===== src/rtl/sim_sequencer.sv =====
// Simulation sweep sequencer.
// Waits spd_l cycles, then walks every cell of a res_l x res_l grid in raster
// order through a valid/ready handshake, pulses done and counts the sweep.
// Resolution and speed are latched only when entering WAIT, so the engine
// always sees a stable grid for the whole sweep.
module sim_sequencer #(
  parameter int STEP_W = 16
) (
  input  logic              clk,
  input  logic              rst_n,
  input  logic              game_active_i,
  input  logic [8:0]        resolution_i,
  input  logic [11:0]       speed_i,
  input  logic              cell_ready_i,
  output logic              cell_valid_o,
  output logic [8:0]        cell_x_o,
  output logic [8:0]        cell_y_o,
  output logic              sweep_start_o,
  output logic              sweep_done_o,
  output logic              busy_o,
  output logic [STEP_W-1:0] step_count_o
);

  typedef enum logic [1:0] {
    S_IDLE  = 2'd0,
    S_WAIT  = 2'd1,
    S_SWEEP = 2'd2,
    S_DONE  = 2'd3
  } state_t;

  state_t            state_q;
  logic [8:0]        res_q;
  logic [11:0]       spd_q;
  logic [11:0]       timer_q;
  logic [8:0]        x_q, y_q;
  logic              start_q;
  logic [STEP_W-1:0] step_q;

  // Values to latch on entry to WAIT; zero is clamped to one.
  logic [8:0]  res_d;
  logic [11:0] spd_d;
  logic        xfer, last_x, last_y, wait_end;

  // Input clamping and sweep position decode.
  always_comb begin
    res_d    = (resolution_i == 9'd0) ? 9'd1 : resolution_i;
    spd_d    = (speed_i == 12'd0) ? 12'd1 : speed_i;
    xfer     = (state_q == S_SWEEP) && cell_ready_i;
    last_x   = (x_q == res_q - 9'd1);
    last_y   = (y_q == res_q - 9'd1);
    wait_end = (timer_q == spd_q - 12'd1);
  end

  // Sequencer FSM with its timer, coordinates and sweep counter.
  always_ff @(posedge clk or negedge rst_n) begin
    if (!rst_n) begin
      state_q <= S_IDLE;
      res_q   <= 9'd1;
      spd_q   <= 12'd1;
      timer_q <= '0;
      x_q     <= '0;
      y_q     <= '0;
      start_q <= 1'b0;
      step_q  <= '0;
    end else begin
      case (state_q)
        S_IDLE: begin
          if (game_active_i) begin
            state_q <= S_WAIT;
            res_q   <= res_d;
            spd_q   <= spd_d;
            timer_q <= '0;
          end
        end
        S_WAIT: begin
          if (!game_active_i) begin
            state_q <= S_IDLE;
            timer_q <= '0;
          end else if (wait_end) begin
            state_q <= S_SWEEP;
            timer_q <= '0;
            x_q     <= '0;
            y_q     <= '0;
            start_q <= 1'b1;
          end else begin
            timer_q <= timer_q + 12'd1;
          end
        end
        S_SWEEP: begin
          // The start pulse covers only the first SWEEP cycle, stalled or not.
          start_q <= 1'b0;
          if (xfer) begin
            if (!last_x) begin
              x_q <= x_q + 9'd1;
            end else begin
              x_q <= '0;
              if (last_y) begin
                // Count is already updated while DONE is presented.
                y_q     <= '0;
                state_q <= S_DONE;
                step_q  <= step_q + 1'b1;
              end else begin
                y_q <= y_q + 9'd1;
              end
            end
          end
        end
        S_DONE: begin
          if (game_active_i) begin
            state_q <= S_WAIT;
            res_q   <= res_d;
            spd_q   <= spd_d;
            timer_q <= '0;
          end else begin
            state_q <= S_IDLE;
          end
        end
        default: state_q <= S_IDLE;
      endcase
    end
  end

  // Outputs decode straight from registers, so reset clears them at once.
  always_comb begin
    cell_valid_o  = (state_q == S_SWEEP);
    cell_x_o      = cell_valid_o ? x_q : 9'd0;
    cell_y_o      = cell_valid_o ? y_q : 9'd0;
    sweep_start_o = start_q && (state_q == S_SWEEP);
    sweep_done_o  = (state_q == S_DONE);
    busy_o        = (state_q != S_IDLE);
    step_count_o  = step_q;
  end

endmodule


===== config.mk =====
export PLATFORM = ihp-sg13g2
export DESIGN_NAME = sim_sequencer
export DESIGN_NICKNAME = d
export VERILOG_FILES = /design/src/rtl/sim_sequencer.sv
export SDC_FILE = /design/constraint.sdc
export NUM_CORES = 1
export LEC_CHECK = 0
export ABC_CLOCK_PERIOD_IN_PS = 2000
export BUFFER_PORTS_ARGS = -buffer_cell sg13g2_buf_2
export CORE_MARGIN = 25
export CORE_UTILIZATION = 50
export DETAILED_ROUTE_END_ITERATION = 7
export HOLD_SLACK_MARGIN = 0.12
export PLACE_DENSITY_LB_ADDON = 0.2
export SLEW_MARGIN = 20
export SYNTH_ARGS = -nofsm -noshare
export SYNTH_HDL_FRONTEND = slang
export SYNTH_SLANG_ARGS = --single-unit

===== constraint.sdc =====
create_clock -name clk -period 2 [get_ports clk]
set_input_delay 0.1 -clock clk [delete_from_list [all_inputs] [get_ports clk]]
set_output_delay 0.1 -clock clk [all_outputs]
set_load 0.02 [all_outputs]

===== ihp-sg13g2_excerpts/config.mk =====
# Excerpt of ihp-sg13g2/config.mk
# The design's config.mk overrides what is set with ?=.
export DONT_USE_CELLS += \
sg13g2_lgcp_1 \
sg13g2_sighold \
sg13g2_slgcp_1 \
sg13g2_dfrbp_2
export CORE_MARGIN ?= 17.5
export PLACE_DENSITY ?= 0.65
export MIN_ROUTING_LAYER    ?= Metal2
export MAX_ROUTING_LAYER    ?= Metal5

===== ihp-sg13g2_excerpts/tech.lef =====
# Excerpt of ihp-sg13g2/lef/sg13g2_tech.lef
LAYER Metal2
  TYPE ROUTING ;
  DIRECTION VERTICAL ;
  PITCH 0.48 ;
  WIDTH 0.20 ;
END Metal2
LAYER Metal3
  TYPE ROUTING ;
  DIRECTION HORIZONTAL ;
  PITCH 0.42 ;
  WIDTH 0.20 ;
END Metal3
LAYER Metal4
  TYPE ROUTING ;
  DIRECTION VERTICAL ;
  PITCH 0.48 ;
  WIDTH 0.20 ;
END Metal4
LAYER Metal5
  TYPE ROUTING ;
  DIRECTION HORIZONTAL ;
  PITCH 0.42 ;
  WIDTH 0.20 ;
END Metal5
# Excerpt of ihp-sg13g2/lef/sg13g2_stdcell.lef
SITE CoreSite
  CLASS CORE ;
  SIZE 0.48 BY 3.78 ;
END CoreSite

===== ihp-sg13g2_excerpts/setRC.tcl =====
# Excerpt of ihp-sg13g2/setRC.tcl
# kohm/um and pF/um, for estimates until the routed wires are extracted.
set_layer_rc -layer Metal2 -resistance 2.53519E-03 -capacitance 1.69121E-04
set_layer_rc -layer Metal3 -resistance 1.54329E-03 -capacitance 1.82832E-04
set_layer_rc -layer Metal4 -resistance 6.31424E-04 -capacitance 1.66454E-04
set_layer_rc -layer Metal5 -resistance 6.84051E-04 -capacitance 8.57431E-05
set_wire_rc -signal -resistance 2.07259E-03 -capacitance 1.73072E-04
set_wire_rc -clock -resistance 2.48603E-03 -capacitance 1.44812E-04

===== ihp-sg13g2_excerpts/cells.lib =====
/* An excerpt, not the whole library; the values are those that the flow read. Cells: for some kinds
   of gate, the type with the most instances after synthesis (run 1). Some cells of the worst setup
   path after layout (run 1) are included. Delay tables are given for some arcs of that path. Of an
   arc's conditions, only those that set its delay on the path are kept. Further tables are
   examples, with their first few index points only. Other cells, attributes and tables are omitted.
   */
/* ihp-sg13g2/lib/sg13g2_stdcell_typ_1p20V_25C.lib */
library (sg13g2_stdcell_typ_1p20V_25C) {
  delay_model : table_lookup;
  capacitive_load_unit (1,pf);
  leakage_power_unit : "1pW";
  time_unit : "1ns";
  voltage_unit : "1V";
  nom_temperature : 25;
  nom_voltage : 1.2;
  operating_conditions (sg13g2_stdcell_typ_1p20V_25C) {
    process : 1;
    temperature : 25;
    voltage : 1.2;
  }
  lu_table_template (TIMING_DELAY_7x7ds1) {
    variable_1 : input_net_transition;
    variable_2 : total_output_net_capacitance;
  }
  power_lut_template (passive_POWER_7x1ds1) {
    variable_1 : input_transition_time;
  }
  cell (sg13g2_dfrbpq_1) {
    area : 48.9888;
    cell_leakage_power : 510.516;
    pin (Q) {
      direction : "output";
      function : "IQ";
      max_capacitance : 0.3;
      timing () {
        related_pin : "CLK";
        timing_sense : non_unate;
        timing_type : rising_edge;
        cell_rise (TIMING_DELAY_7x7ds1) {
          index_1 ("0.0186, 0.0966, 0.174, 0.3294, 0.6408, 1.263, 2.5074");
          index_2 ("0.001, 0.0234, 0.039, 0.0648, 0.108, 0.18, 0.3");
          values ( \
            "0.156312, 0.221556, 0.264872, 0.336742, 0.456284, 0.655461, 0.98727", \
            "0.193883, 0.259702, 0.303134, 0.374646, 0.494267, 0.693571, 1.02603", \
            "0.219552, 0.28525, 0.328671, 0.400172, 0.519756, 0.718981, 1.05283", \
            "0.258003, 0.323679, 0.367198, 0.438686, 0.558207, 0.75734, 1.0894", \
            "0.313349, 0.378983, 0.422406, 0.494019, 0.613563, 0.812697, 1.14462", \
            "0.389671, 0.455303, 0.498808, 0.570266, 0.689911, 0.889149, 1.22102", \
            "0.492522, 0.55849, 0.601935, 0.673454, 0.793027, 0.992345, 1.32417" \
          );
        }
      }
    }
    pin (CLK) {
      direction : "input";
      capacitance : 0.00276968;
      internal_power () {
        rise_power (passive_POWER_7x1ds1) {
          index_1 ("0.0186, 0.0966, 0.174");
          values ( \
            "0.0110468, 0.0106605, 0.0106869" \
          );
        }
      }
    }
    pin (D) {
      direction : "input";
      capacitance : 0.00141962;
    }
    pin (RESET_B) {
      direction : "input";
      capacitance : 0.00508666;
    }
    ff (IQ,IQN) {
      clear : "RESET_B'";
      clocked_on : "CLK";
      next_state : "D";
    }
  }
  cell (sg13g2_inv_1) {
    area : 5.4432;
    cell_leakage_power : 63.0032;
    pin (Y) {
      direction : "output";
      function : "!(A)";
      max_capacitance : 0.3;
    }
    pin (A) {
      direction : "input";
      capacitance : 0.00286745;
    }
  }
  cell (sg13g2_mux2_1) {
    area : 18.144;
    cell_leakage_power : 246.339;
    pin (X) {
      direction : "output";
      function : "(!S*A0)+(S*A1)";
      max_capacitance : 0.3;
      timing () {
        related_pin : "S";
        timing_sense : negative_unate;
        timing_type : combinational;
        when : "(A0 * !A1)";
        cell_fall (TIMING_DELAY_7x7ds1) {
          index_1 ("0.0186, 0.0966, 0.174, 0.3294, 0.6408, 1.263, 2.5074");
          index_2 ("0.001, 0.0234, 0.039, 0.0648, 0.108, 0.18, 0.3");
          values ( \
            "0.138607, 0.204684, 0.240811, 0.299048, 0.395457, 0.555442, 0.821987", \
            "0.171992, 0.237997, 0.274246, 0.332492, 0.428918, 0.58914, 0.855724", \
            "0.193266, 0.259153, 0.295551, 0.353757, 0.450214, 0.610351, 0.876965", \
            "0.223782, 0.289763, 0.326061, 0.384371, 0.480781, 0.640974, 0.90745", \
            "0.268417, 0.334422, 0.370815, 0.429111, 0.525507, 0.685743, 0.952196", \
            "0.330238, 0.396961, 0.433315, 0.491585, 0.588106, 0.748273, 1.01484", \
            "0.412935, 0.481315, 0.517845, 0.576458, 0.672935, 0.833431, 1.0999" \
          );
        }
      }
    }
    pin (A0) {
      direction : "input";
      capacitance : 0.00278055;
    }
    pin (A1) {
      direction : "input";
      capacitance : 0.00288461;
    }
    pin (S) {
      direction : "input";
      capacitance : 0.00505031;
    }
  }
  cell (sg13g2_nor2_1) {
    area : 7.2576;
    cell_leakage_power : 82.9235;
    pin (Y) {
      direction : "output";
      function : "!(A+B)";
      max_capacitance : 0.3;
    }
    pin (A) {
      direction : "input";
      capacitance : 0.00304068;
    }
    pin (B) {
      direction : "input";
      capacitance : 0.00291906;
    }
  }
  cell (sg13g2_o21ai_1) {
    area : 9.072;
    cell_leakage_power : 126.64;
    pin (Y) {
      direction : "output";
      function : "!((A1+A2)*B1)";
      max_capacitance : 0.3;
      timing () {
        related_pin : "A2";
        timing_sense : negative_unate;
        timing_type : combinational;
        cell_rise (TIMING_DELAY_7x7ds1) {
          index_1 ("0.0186, 0.0966, 0.174, 0.3294, 0.6408, 1.263, 2.5074");
          index_2 ("0.001, 0.0234, 0.039, 0.0648, 0.108, 0.18, 0.3");
          values ( \
            "0.0584838, 0.216364, 0.323736, 0.501108, 0.797254, 1.29094, 2.11355", \
            "0.0878974, 0.251992, 0.359716, 0.537206, 0.834034, 1.32767, 2.1505", \
            "0.108542, 0.286795, 0.394957, 0.572486, 0.869307, 1.3633, 2.186", \
            "0.138326, 0.351492, 0.466028, 0.646014, 0.942668, 1.43697, 2.25916", \
            "0.182284, 0.454787, 0.590403, 0.787454, 1.09313, 1.58775, 2.4096", \
            "0.246029, 0.602823, 0.773941, 1.01491, 1.36082, 1.8818, 2.7062", \
            "0.341258, 0.812032, 1.03885, 1.34698, 1.78162, 2.39048, 3.28783" \
          );
        }
      }
    }
    pin (A1) {
      direction : "input";
      capacitance : 0.00337155;
    }
    pin (A2) {
      direction : "input";
      capacitance : 0.0033406;
    }
    pin (B1) {
      direction : "input";
      capacitance : 0.00320963;
    }
  }
}

== Cells and area after synthesis (run 1), for the excerpt's cell types ==
{| class="wikitable"
|+ Cells by type
! cell type !! number !! area of all instances (µm²)
|-
| dfrbpq_1 || 70 || 3,429.2
|-
| nor2_1 || 44 || 319.3
|-
| mux2_1 || 33 || 598.8
|-
| o21ai_1 || 33 || 299.4
|-
| inv_1 || 33 || 179.6
|-
| other types (31) || 292 || 3,238.5
|-
| all cells || 505 || 8,064.8
|}

== Cell delays on the worst setup path of the routed design (run 1) ==
With extracted wires. A load is pins plus wire; the timer also models wire resistance, so a delay can differ from the table's value at that load.

* Path kind: reg-to-reg
* Launch clock arrival: 0.3369 ns

{| class="wikitable"
|+ Arc by arc
! cell type !! pins !! edges !! wire delay to the input (ns) !! input slew (ns) !! fanout !! load capacitance (pF) !! arc delay (ns) !! arrival at the output (ns)
|-
| dfrbpq_1 || CLK to Q || rise to rise || 0.0000 || 0.0327 || 7 || 0.0400 || 0.2740 || 0.6109
|-
| xnor2_1 || A to Y || rise to rise || 0.0010 || 0.1673 || 2 || 0.0090 || 0.1496 || 0.7615
|-
| mux2_1 || S to X || rise to fall || 0.0000 || 0.1117 || 1 || 0.0046 || 0.1868 || 0.9484
|-
| mux2_1 || A1 to X || fall to fall || 0.0000 || 0.0399 || 1 || 0.0051 || 0.1195 || 1.0680
|-
| a221oi_1 || C1 to Y || fall to rise || 0.0001 || 0.0410 || 2 || 0.0085 || 0.1251 || 1.1932
|-
| buf_1 || A to X || rise to rise || 0.0001 || 0.1698 || 2 || 0.0132 || 0.1391 || 1.3324
|-
| nand2_2 || B to Y || rise to fall || 0.0000 || 0.0650 || 2 || 0.0138 || 0.0775 || 1.4100
|-
| nor3_1 || B to Y || fall to rise || 0.0002 || 0.0779 || 1 || 0.0048 || 0.1249 || 1.5350
|-
| nor3_1 || C to Y || rise to fall || 0.0001 || 0.1017 || 1 || 0.0051 || 0.0616 || 1.5967
|-
| o21ai_1 || A2 to Y || fall to rise || 0.0000 || 0.0493 || 1 || 0.0018 || 0.0758 || 1.6726
|-
| dlygate4sd3_1 || A to X || rise to rise || 0.0000 || 0.0596 || 1 || 0.0022 || 0.3705 || 2.0430
|}

* Data arrival time: 2.0430 ns
* Required time: 2.2149 ns
* Setup slack: 0.1718 ns

==> results of run 1 <==
==> report_power, final <==
| part | internal, mW | switching (mW) |
|---|---|---|
| clock network | 0.617 | 0.398 |
| registers | 2.21 | 0.234 |
| logic | 0.556 | 0.445 |
| total | 3.38 | 1.08 |
==> critical path: cells and delay by family, from the launching register on <==
family	cells	cell delay, ns
buffers and inverters	2	0.51
flip-flops	1	0.27
XOR/XNOR	1	0.15
AO/OA/AOI/OAI	2	0.21
AND/OR/NAND/NOR	3	0.26
multiplexers	2	0.31
==> what timing repair did <==
item / CTS / global route
resized for setup: 0 / 9
hold buffers: 25 / 0
hold endpoints to repair: 26 / 0
setup buffers: 0 / 3
setup endpoints to repair: 0 / 15
==> final timing paths <==
path                                   from          endpoint
hold reg to reg            step_count_o[15]  step_count_o[15]
setup / recovery                   res_q[6]        state_q[0]
min in group asynchronous             rst_n          res_q[1]
max in group asynchronous             rst_n   step_count_o[6]
hold / removal                 cell_ready_i  step_count_o[11]
setup reg to reg                   res_q[6]        state_q[0]
==> cell families after synthesis <==
logic type / count (synthesis) / synth area share
buffers and inverters: 75 / 0.0837
AND/OR/NAND/NOR: 207 / 0.239
flip-flops: 70 / 0.425
multiplexers: 33 / 0.0742
XOR/XNOR: 45 / 0.0810
AO/OA/AOI/OAI: 75 / 0.0969
==> per-stage QoR <==
step / power, mW / TNS (ns) / hold slack [ns] / util
6_report: 4.46 / 0 / 0.187 / 0.595
4_1_cts: 4.47 / 0 / 0.170 / 0.592
2_1_floorplan: 3.29 / 0 / 0.197 / -
3_5_place_dp: 3.39 / 0 / 0.276 / 0.538
5_1_grt: 4.69 / -0.00194 / 0.206 / 0.595
3_3_place_gp: 3.37 / 0 / 0.272 / 0.538
==> per-layer routing <==
layer | track usage | share of wire | vias to the layer above
Metal1 | - | - | 2004
Metal2 | 0.183 | 0.56 | 1709
Metal3 | 0.101 | 0.41 | 74
Metal4 | 0 | 0.029 | 2
Metal5 | 0 | 0.00039 | -
==> layout by cell type (no fill, tap or decap), types with 4 or more instances in the layout <==
cell type / count
dfrbpq_1: 67
buf_2: 66
nor2_1: 44
buf_1: 44
inv_1: 43
o21ai_1: 33
mux2_1: 33
xnor2_1: 29
dlygate4sd3_1: 25
nand2_1: 21
and2_1: 20
nand3_1: 20
nand4_1: 17
xor2_1: 16
nor3_1: 16
a21oi_1: 16
buf_8: 16
nor2b_1: 13
nand2b_1: 12
nor4_1: 10
a21o_1: 9
a221oi_1: 8
or2_1: 7
a22oi_1: 6
nor3_2: 5
nand3b_1: 4
==> state kept, by name, indices dropped and copies added (netlist names) <==
register / cells
res_q: 9
spd_q: 12
y_q: 9
x_q: 9
start_q: 1
timer_q: 12
step_count_o: 16
state_q: 2
==> layout make-up <==
cell class	instances	area (sq um)	area share
multi-input cells	360	3980	0.425
flip-flops and latches	70	3430	0.366
repair buffers	135	1330	0.141
clock buffers	17	392	0.0418
inverters	34	187	0.0199
clock inverters	10	54.4	0.00580
==> impl_metrics.toml, run 1 <==
[route]
remaining_drc_errors = 0
drtIter0Drc = 232
wl_metal2_um = 8570
viasPerCell = 6.05
via_count = 3789
route.metal3.wl_um = 6400
postRouteAntennaNets = 0
wl_um = 15400
drt_first_pass_iters = 4
wire_per_inst_um = 24.7
wl_metal4_um = 453

[placement]
dp_slack_ns = 0.0657
place_congestion = 0.500
placed_cell_area_sq_um = 8470
port_buffers = 62
placed_cells = 571
hpwl_um = 11800

[grt]
grt_max_degree = 17
antenna_found_initial = 0
first_global_vias = 3925
grt_usage = 0.0688
overflow = 0
grt_pass1_wl_um = 24900

[status]
violations = "max-fanout violations"
outcome = "finished with violations"

[clock_tree]
clk_path_buf_depth = 2
ctsHtreeMaxLevel = 4
cts-root-buf = "buf_4"
numCtsBuffers = 17
clk-insertion-delay-late_ns = 0.34
cts.clk_slew.worst_paths_ns = 0.03
cts_sinks = 70
cts_tree = "built"

[synth]
netlist_instances = 505
syn_area_sq_um = 8070
yosysWarnings = 1
syn_nets = 530
synth.most_common_cell = "dfrbpq_1"
ys_top_cells_by_count = "70 x dfrbpq_1, 44 x nor2_1, 33 x inv_1, 33 x mux2_1, 33 x o21ai_1"
synth_top_area_frac = 0.425
netlist-cell-type-count = 36
synth_flop_cell = "dfrbpq_1"
ys_seq_area_frac = 0.425
ys_ff_latch = 70
synth_top_area_cell = "dfrbpq_1"
synth_area_leaders = "dfrbpq_1 43%, mux2_1 7.4%, xnor2_1 5.2%"
avgSynthCellArea_sq_um = 16.0

[power]
leakagePower_nw = 453
powerDensity_nw_per_um2 = 476
ir_drop_uv = 5030

[setup_path]
path_class = "register to register"
worstPathMaxFanout = 7
path_cells = "xnor2_1, mux2_1, mux2_1, a221oi_1, buf_1, nand2_2, nor3_1, nor3_1, o21ai_1, dlygate4sd3_1"
cp-end-kind = "register"
worstPathArrival_ns = 2.04
reg2reg_depth = 10
r2r_slack_ns = 0.17
crit_slowest_cell = "dlygate4sd3_1"
cp.required_ns = 2.21
critPathMaxStageDelay_ns = 0.37
critPathLaunchType = "register"

[sta]
relSlewSlack = 0.811
finalSetupViolCount = 0
maxSlewViolCount = 0
fmax_mhz = 547
fin_ws_ns = 0.172
hold_viol = 0
tightestPinTransition_ns = 0.474
fin_crit_sh = 0.914
clock_skew_ns = 0.00965
layout_min_cycle_time_ns = 1.83
drv_fanout = 1

[final_layout]
layout.nets = 643
area_growth_syn_to_layout_pct = 16.3
n_antenna_cell = 0
nFillCells = 841
fin_area_sq_um = 9380
final_cells = 626
drive_gt1_frac = 0.169

[floorplan]
initial_core_util = 0.512
rows = 33
die_area_sq_um = 31300
die_x_um = 177
n_tap_cell = 0
die_h_um = 177
pin_count = 63
coreArea_sq_um = 15700

[run]
cap_violations = 0

[hold_path]
holdPathStages = 5
hold_path.class = "input port to register"
Note: power is estimated with default switching activity, not from simulation.
==> run 2: changes to the inputs <==
--- a/config.mk
+++ b/config.mk
@@ -7,8 +7,11 @@
 export LEC_CHECK = 0
 export ABC_CLOCK_PERIOD_IN_PS = 2000
 export BUFFER_PORTS_ARGS = -buffer_cell sg13g2_buf_2
+export CELL_PAD_IN_SITES_DETAIL_PLACEMENT = 2
+export CELL_PAD_IN_SITES_GLOBAL_PLACEMENT = 2
+export CORE_ASPECT_RATIO = 2
 export CORE_MARGIN = 25
-export CORE_UTILIZATION = 50
+export CORE_UTILIZATION = 39
 export DETAILED_ROUTE_END_ITERATION = 7
 export HOLD_SLACK_MARGIN = 0.12
 export PLACE_DENSITY_LB_ADDON = 0.2
==> run 2 against run 1 <==
  * The run still ends with max-fanout violations unresolved
  * Register-to-register slack got worse by 0.02 ns
  * Clock power rose by 68%
  * Die area rose by 23%
  * Global-route usage rose by 0.38 points
  * Wire length rose by 29%
  * Final cell count fell by 1.1%
  * Clock skew fell by 0.0032 ns
  * Count of clock-buffer cells in the layout did not move
  * Critical endpoint is now step_count_o[9]
  * Via count rose by 4.7%
  * Hold slack got worse by 0.034 ns
==> impl_metrics.toml, run 2 (synthesis gave the netlist of run 1 again) <==
[floorplan]
die_area_sq_um = 38400
die_h_um = 253
initial_core_util = 0.399
die_x_um = 152
pin_count = 63
n_tap_cell = 0
rows = 53
coreArea_sq_um = 20200

[grt]
antenna_found_initial = 0
grt_pass1_wl_um = 31100
overflow = 0
grt_usage = 0.0726
grt_max_degree = 17
first_global_vias = 4207

[route]
drt_first_pass_iters = 4
wire_per_inst_um = 32.3
via_count = 3967
viasPerCell = 6.41
postRouteAntennaNets = 0
wl_um = 20000
drtIter0Drc = 269
remaining_drc_errors = 0

[placement]
place_congestion = 0.501
hpwl_um = 16000
port_buffers = 62

[final_layout]
largest_reg_flops = 16
n_antenna_cell = 0
nFillCells = 1309
drive_gt1_frac = 0.171
fin_util = 0.480
seq_area_sq_um = 3430
layout.nets = 636
layout_commonest_cell = "dfrbpq_1"
layout_common_cells = "70 x dfrbpq_1, 69 x buf_2, 44 x nor2_1, 43 x inv_1"
area_growth_syn_to_layout_pct = 20.1
multi_input_area_sq_um = 3980

[status]
violations = "max-fanout violations"
outcome = "finished with violations"

[power]
ir_drop_uv = 5180
leakagePower_nw = 701
powerDensity_nw_per_um2 = 538
p_total_mw = 5.21

[setup_path]
cp-end-kind = "register"
critPathLaunchType = "register"
path_cells = "nor2b_2, and3_1, xnor2_1, nor4_2, nand2_2, or2_1, buf_1, nor3_2, xor2_1"
worstPathMaxFanout = 7
cp.required_ns = 2.17
path_class = "register to register"
critPathMaxStageDelay_ns = 0.27
worstPathArrival_ns = 2.02
crit_slowest_cell = "dfrbpq_1"

[clock_tree]
cts-root-buf = "buf_8"
cts.clk_slew.worst_paths_ns = 0.03
cts_tree = "built"
clk_path_buf_depth = 2
numCtsBuffers = 17
cts_sinks = 70
ctsHtreeMaxLevel = 4
clk-insertion-delay-late_ns = 0.30

[sta]
whs_ns = 0.153
fin_crit_sh = 0.924
fmax_mhz = 541
maxSlewViolCount = 0
layout_min_cycle_time_ns = 1.85
finalSetupViolCount = 0
relSlewSlack = 0.850
tightestPinTransition_ns = 0.376
fin_tns_setup_ns = 0
rsz0062_at_grt = "false"
clock_skew_ns = 0.00642
hold_viol = 0
drv_fanout = 1

[run]
cap_violations = 0

[hold_path]
hold_path.class = "input port to register"
==> run 2: where the power goes <==
part           internal (mW)  switching (mW)  total [mW]
Combinational          0.540           0.509        1.05
Sequential              2.21           0.244        2.45
Clock                   1.21           0.501        1.71
==> run 2: worst paths after layout <==
check	end	cells after the start	slack (ns)	start
min reg2reg	step_count_o[15]	1	0.28	step_count_o[15]
max reg2reg	step_count_o[9]	9	0.15	res_q[0]
max	step_count_o[9]	9	0.15	res_q[0]
max in group asynchronous	res_q[0]	4	1.05	rst_n
min in group asynchronous	spd_q[0]	2	0.40	rst_n
min	state_q[0]	5	0.15	cell_ready_i
==> run 2: worst max-delay path: cells and delay by family (launching register included) <==
family / cells / cell delay [ns]
xor gates and xnor gates: 2 / 0.23
DFF: 1 / 0.27
buffers and inverters: 1 / 0.16
and+or+nand+nor: 6 / 1.07
==> run 2: layer usage <==
layer / track usage / part of all wire / wire, um
Metal5: 0 / 0.00040 / 8
Metal4: 0.00245 / 0.041 / 811
Metal3: 0.0914 / 0.35 / 7080
Metal2: 0.211 / 0.60 / 12100
==> run 2: area by class of cell <==
cell class              instances  share of cell area
multi-input cells             360               0.410
clock buffers                  17              0.0773
clock inverters                10             0.00562
inverters                      34              0.0193
flip-flops and latches         70               0.354
repair buffers                128               0.134
==> run 2: stage by stage <==
step           cell area [sq um]  cells  worst slack (ns)
6_report                    9690    619             0.152
4_1_cts                     9660    618            0.0698
5_1_grt                     9690    619          0.000423
3_5_place_dp                8480    568             0.114
2_1_floorplan               8070    505             0.445
3_3_place_gp                8480    568             0.163
==> run 2: what timing repair did <==
| action | in CTS | in global routing |
|---|---|---|
| setup endpoints to repair | 0 | 10 |
| hold buffers | 23 | 0 |
| resized for setup | 0 | 3 |
| hold endpoints to repair | 25 | 0 |
| setup buffers | 0 | 1 |
==> run 3: changes to the inputs <==
--- a/config.mk
+++ b/config.mk
@@ -7,11 +7,11 @@
 export LEC_CHECK = 0
 export ABC_CLOCK_PERIOD_IN_PS = 2000
 export BUFFER_PORTS_ARGS = -buffer_cell sg13g2_buf_2
-export CELL_PAD_IN_SITES_DETAIL_PLACEMENT = 2
-export CELL_PAD_IN_SITES_GLOBAL_PLACEMENT = 2
+export CELL_PAD_IN_SITES_DETAIL_PLACEMENT = 1
+export CELL_PAD_IN_SITES_GLOBAL_PLACEMENT = 1
 export CORE_ASPECT_RATIO = 2
 export CORE_MARGIN = 25
-export CORE_UTILIZATION = 39
+export CORE_UTILIZATION = 47
 export DETAILED_ROUTE_END_ITERATION = 7
 export HOLD_SLACK_MARGIN = 0.12
 export PLACE_DENSITY_LB_ADDON = 0.2
==> run 3 against run 2 <==
  * The flow still finishes with violations (max-fanout violations)
  * Largest cell class unchanged
  * Sequential share of layout area up 0.12 points
  * Final cell count decreased by 0.48%
  * Die area fell by 13%
  * Global-route usage is 0.73 points higher
  * Non-clock buffer count fell by 3
  * Largest power group unchanged
  * Clock power barely moved
  * Combinational power barely moved
  * Register-to-register slack got worse by 0.03 ns
  * Power is essentially flat
==> impl_metrics.toml, run 3 (synthesis gave the netlist of run 1 again) <==
[sta]
finalSetupViolCount = 0
fmax_mhz = 533
hold_viol = 0
relSlewSlack = 0.748
tightestPinTransition_ns = 0.633
fin_ws_ns = 0.125
maxSlewViolCount = 0
drv_fanout = 1
layout_min_cycle_time_ns = 1.88
fin_crit_sh = 0.938
clock_skew_ns = 0.00573

[final_layout]
n_antenna_cell = 0
layout_common_cells = "67 x dfrbpq_1, 66 x buf_2, 44 x nor2_1, 43 x inv_1"
fin_area_sq_um = 9670
area_growth_syn_to_layout_pct = 19.9
drive_gt1_frac = 0.175
layout_commonest_cell = "dfrbpq_1"
nFillCells = 1103
layout.nets = 633
largest_reg_flops = 16

[power]
p_seq_frac = 0.478
clock_power_share = 0.326
leakagePower_nw = 445
combinationalPowerShare = 0.196
powerDensity_nw_per_um2 = 539
ir_drop_uv = 4660
intPower_mw = 3.96
p_sw_mw = 1.25
swShare = 0.239

[setup_path]
cp-end-kind = "register"
critPathMaxStageDelay_ns = 0.23
worstPathMaxFanout = 7
reg2reg_depth = 10
crit_slowest_cell = "dfrbpq_1"
r2r_slack_ns = 0.12
cp.required_ns = 2.17
crit_buf_inv = 2
path_cells = "nor4_2, nand4_1, mux2_1, nand4_1, a221oi_1, buf_2, a21o_1, buf_1, nand4_1, o21ai_1"
cp.depth = 10
worstPathArrival_ns = 2.04
crit_family = "simple AND/OR/NAND/NOR gates"
cpMostUsedCell = "nand4_1"
critPathLaunchType = "register"
path_class = "register to register"

[clock_tree]
ctsHtreeMaxLevel = 4
numCtsBuffers = 17
cts_sinks = 70
clk_path_buf_depth = 2
cts.clk_slew.worst_paths_ns = 0.03
cts_tree = "built"
cts-root-buf = "buf_8"
clk-insertion-delay-late_ns = 0.30

[route]
remaining_drc_errors = 0
drt_first_pass_iters = 4
drtIter0Drc = 252
postRouteAntennaNets = 0
viasPerCell = 6.38
wire_per_inst_um = 30.3
via_count = 3930
wl_um = 18600

[floorplan]
coreArea_sq_um = 16700
rows = 48
die_area_sq_um = 33600
n_tap_cell = 0
die_h_um = 235
pin_count = 63
die_x_um = 143
initial_core_util = 0.482

[placement]
placed_cell_area_sq_um = 8430
port_buffers = 62
place_congestion = 0.531
hpwl_um = 14700
dp_slack_ns = 0.0753

[grt]
overflow = 0
first_global_vias = 3928
antenna_found_initial = 0
grt_max_degree = 17
grt_usage = 0.0799
grt_pass1_wl_um = 28700

[status]
violations = "max-fanout violations"
outcome = "finished with violations"

[hold_path]
holdPathStages = 5
hold_path.class = "input port to register"

[run]
cap_violations = 0
run 3: cell types whose count changed in the layout (fill, tap and decap cells not counted), sizes merged:
cell | previous run | this run
buf | 122 | 119
run 3: through the flow:
stage / util / TNS (ns) / power, mW / instances / hold slack [ns]
after floorplan: - / 0 / 3.29 / 505 / 0.197
after global placement: 0.504 / 0 / 3.39 / 562 / 0.272
after detailed placement: 0.504 / 0 / 3.44 / 562 / 0.274
after CTS: 0.575 / 0 / 5.19 / 612 / 0.144
after global routing: 0.578 / -0.0000899 / 5.43 / 616 / 0.165
final: 0.578 / 0 / 5.21 / 616 / 0.169
run 3: per-layer routing:
metal	GRT usage	up-vias	routed length (um)
Metal5	0	-	0
Metal4	0.00180	0	866
Metal3	0.0962	84	6420
Metal2	0.237	1859	11300
Metal1	-	1987	-
run 3: layout make-up:
class | count | area, sq um | area share
inverter | 34 | 187 | 0.0193
sequential | 70 | 3430 | 0.355
multi-input combinational | 360 | 3990 | 0.412
timing repair buffer | 125 | 1260 | 0.130
clock buffer | 17 | 749 | 0.0775
clock inverter | 10 | 54.4 | 0.00563
run 3: path summary, 6_finish.rpt:
check	to	from
max reg2reg	y_q[4]	spd_q[6]
min in group asynchronous	x_q[1]	rst_n
max in group asynchronous	step_count_o[15]	rst_n
max	y_q[4]	spd_q[6]
min	state_q[0]	cell_ready_i
min reg2reg	step_count_o[15]	step_count_o[15]
run 3: worst reg2reg max path: cells and delay by family (launching register included):
family | cells | stage delay, ns
AOI/OAI and AO/OA | 3 | 0.32
buffers and inverters | 2 | 0.31
DFF | 1 | 0.23
muxes | 1 | 0.21
and+or+nand+nor | 4 | 0.67
run 3: power by group through the flow:
stage               Combinational, mW  Clock (mW)  Sequential (mW)
CTS                             0.996        1.72             2.48
finish                           1.02        1.70             2.49
global placement                0.918           0             2.47
detailed placement              0.955           0             2.49
floorplan                       0.978           0             2.31
global route                     1.11        1.79             2.53
run 3: repair_timing:
item,in CTS,in global routing
gates resized for setup,0,8
setup endpoints to repair,0,23
endpoints found under the hold margin,24,0
setup buffers,0,4
hold buffers,23,0
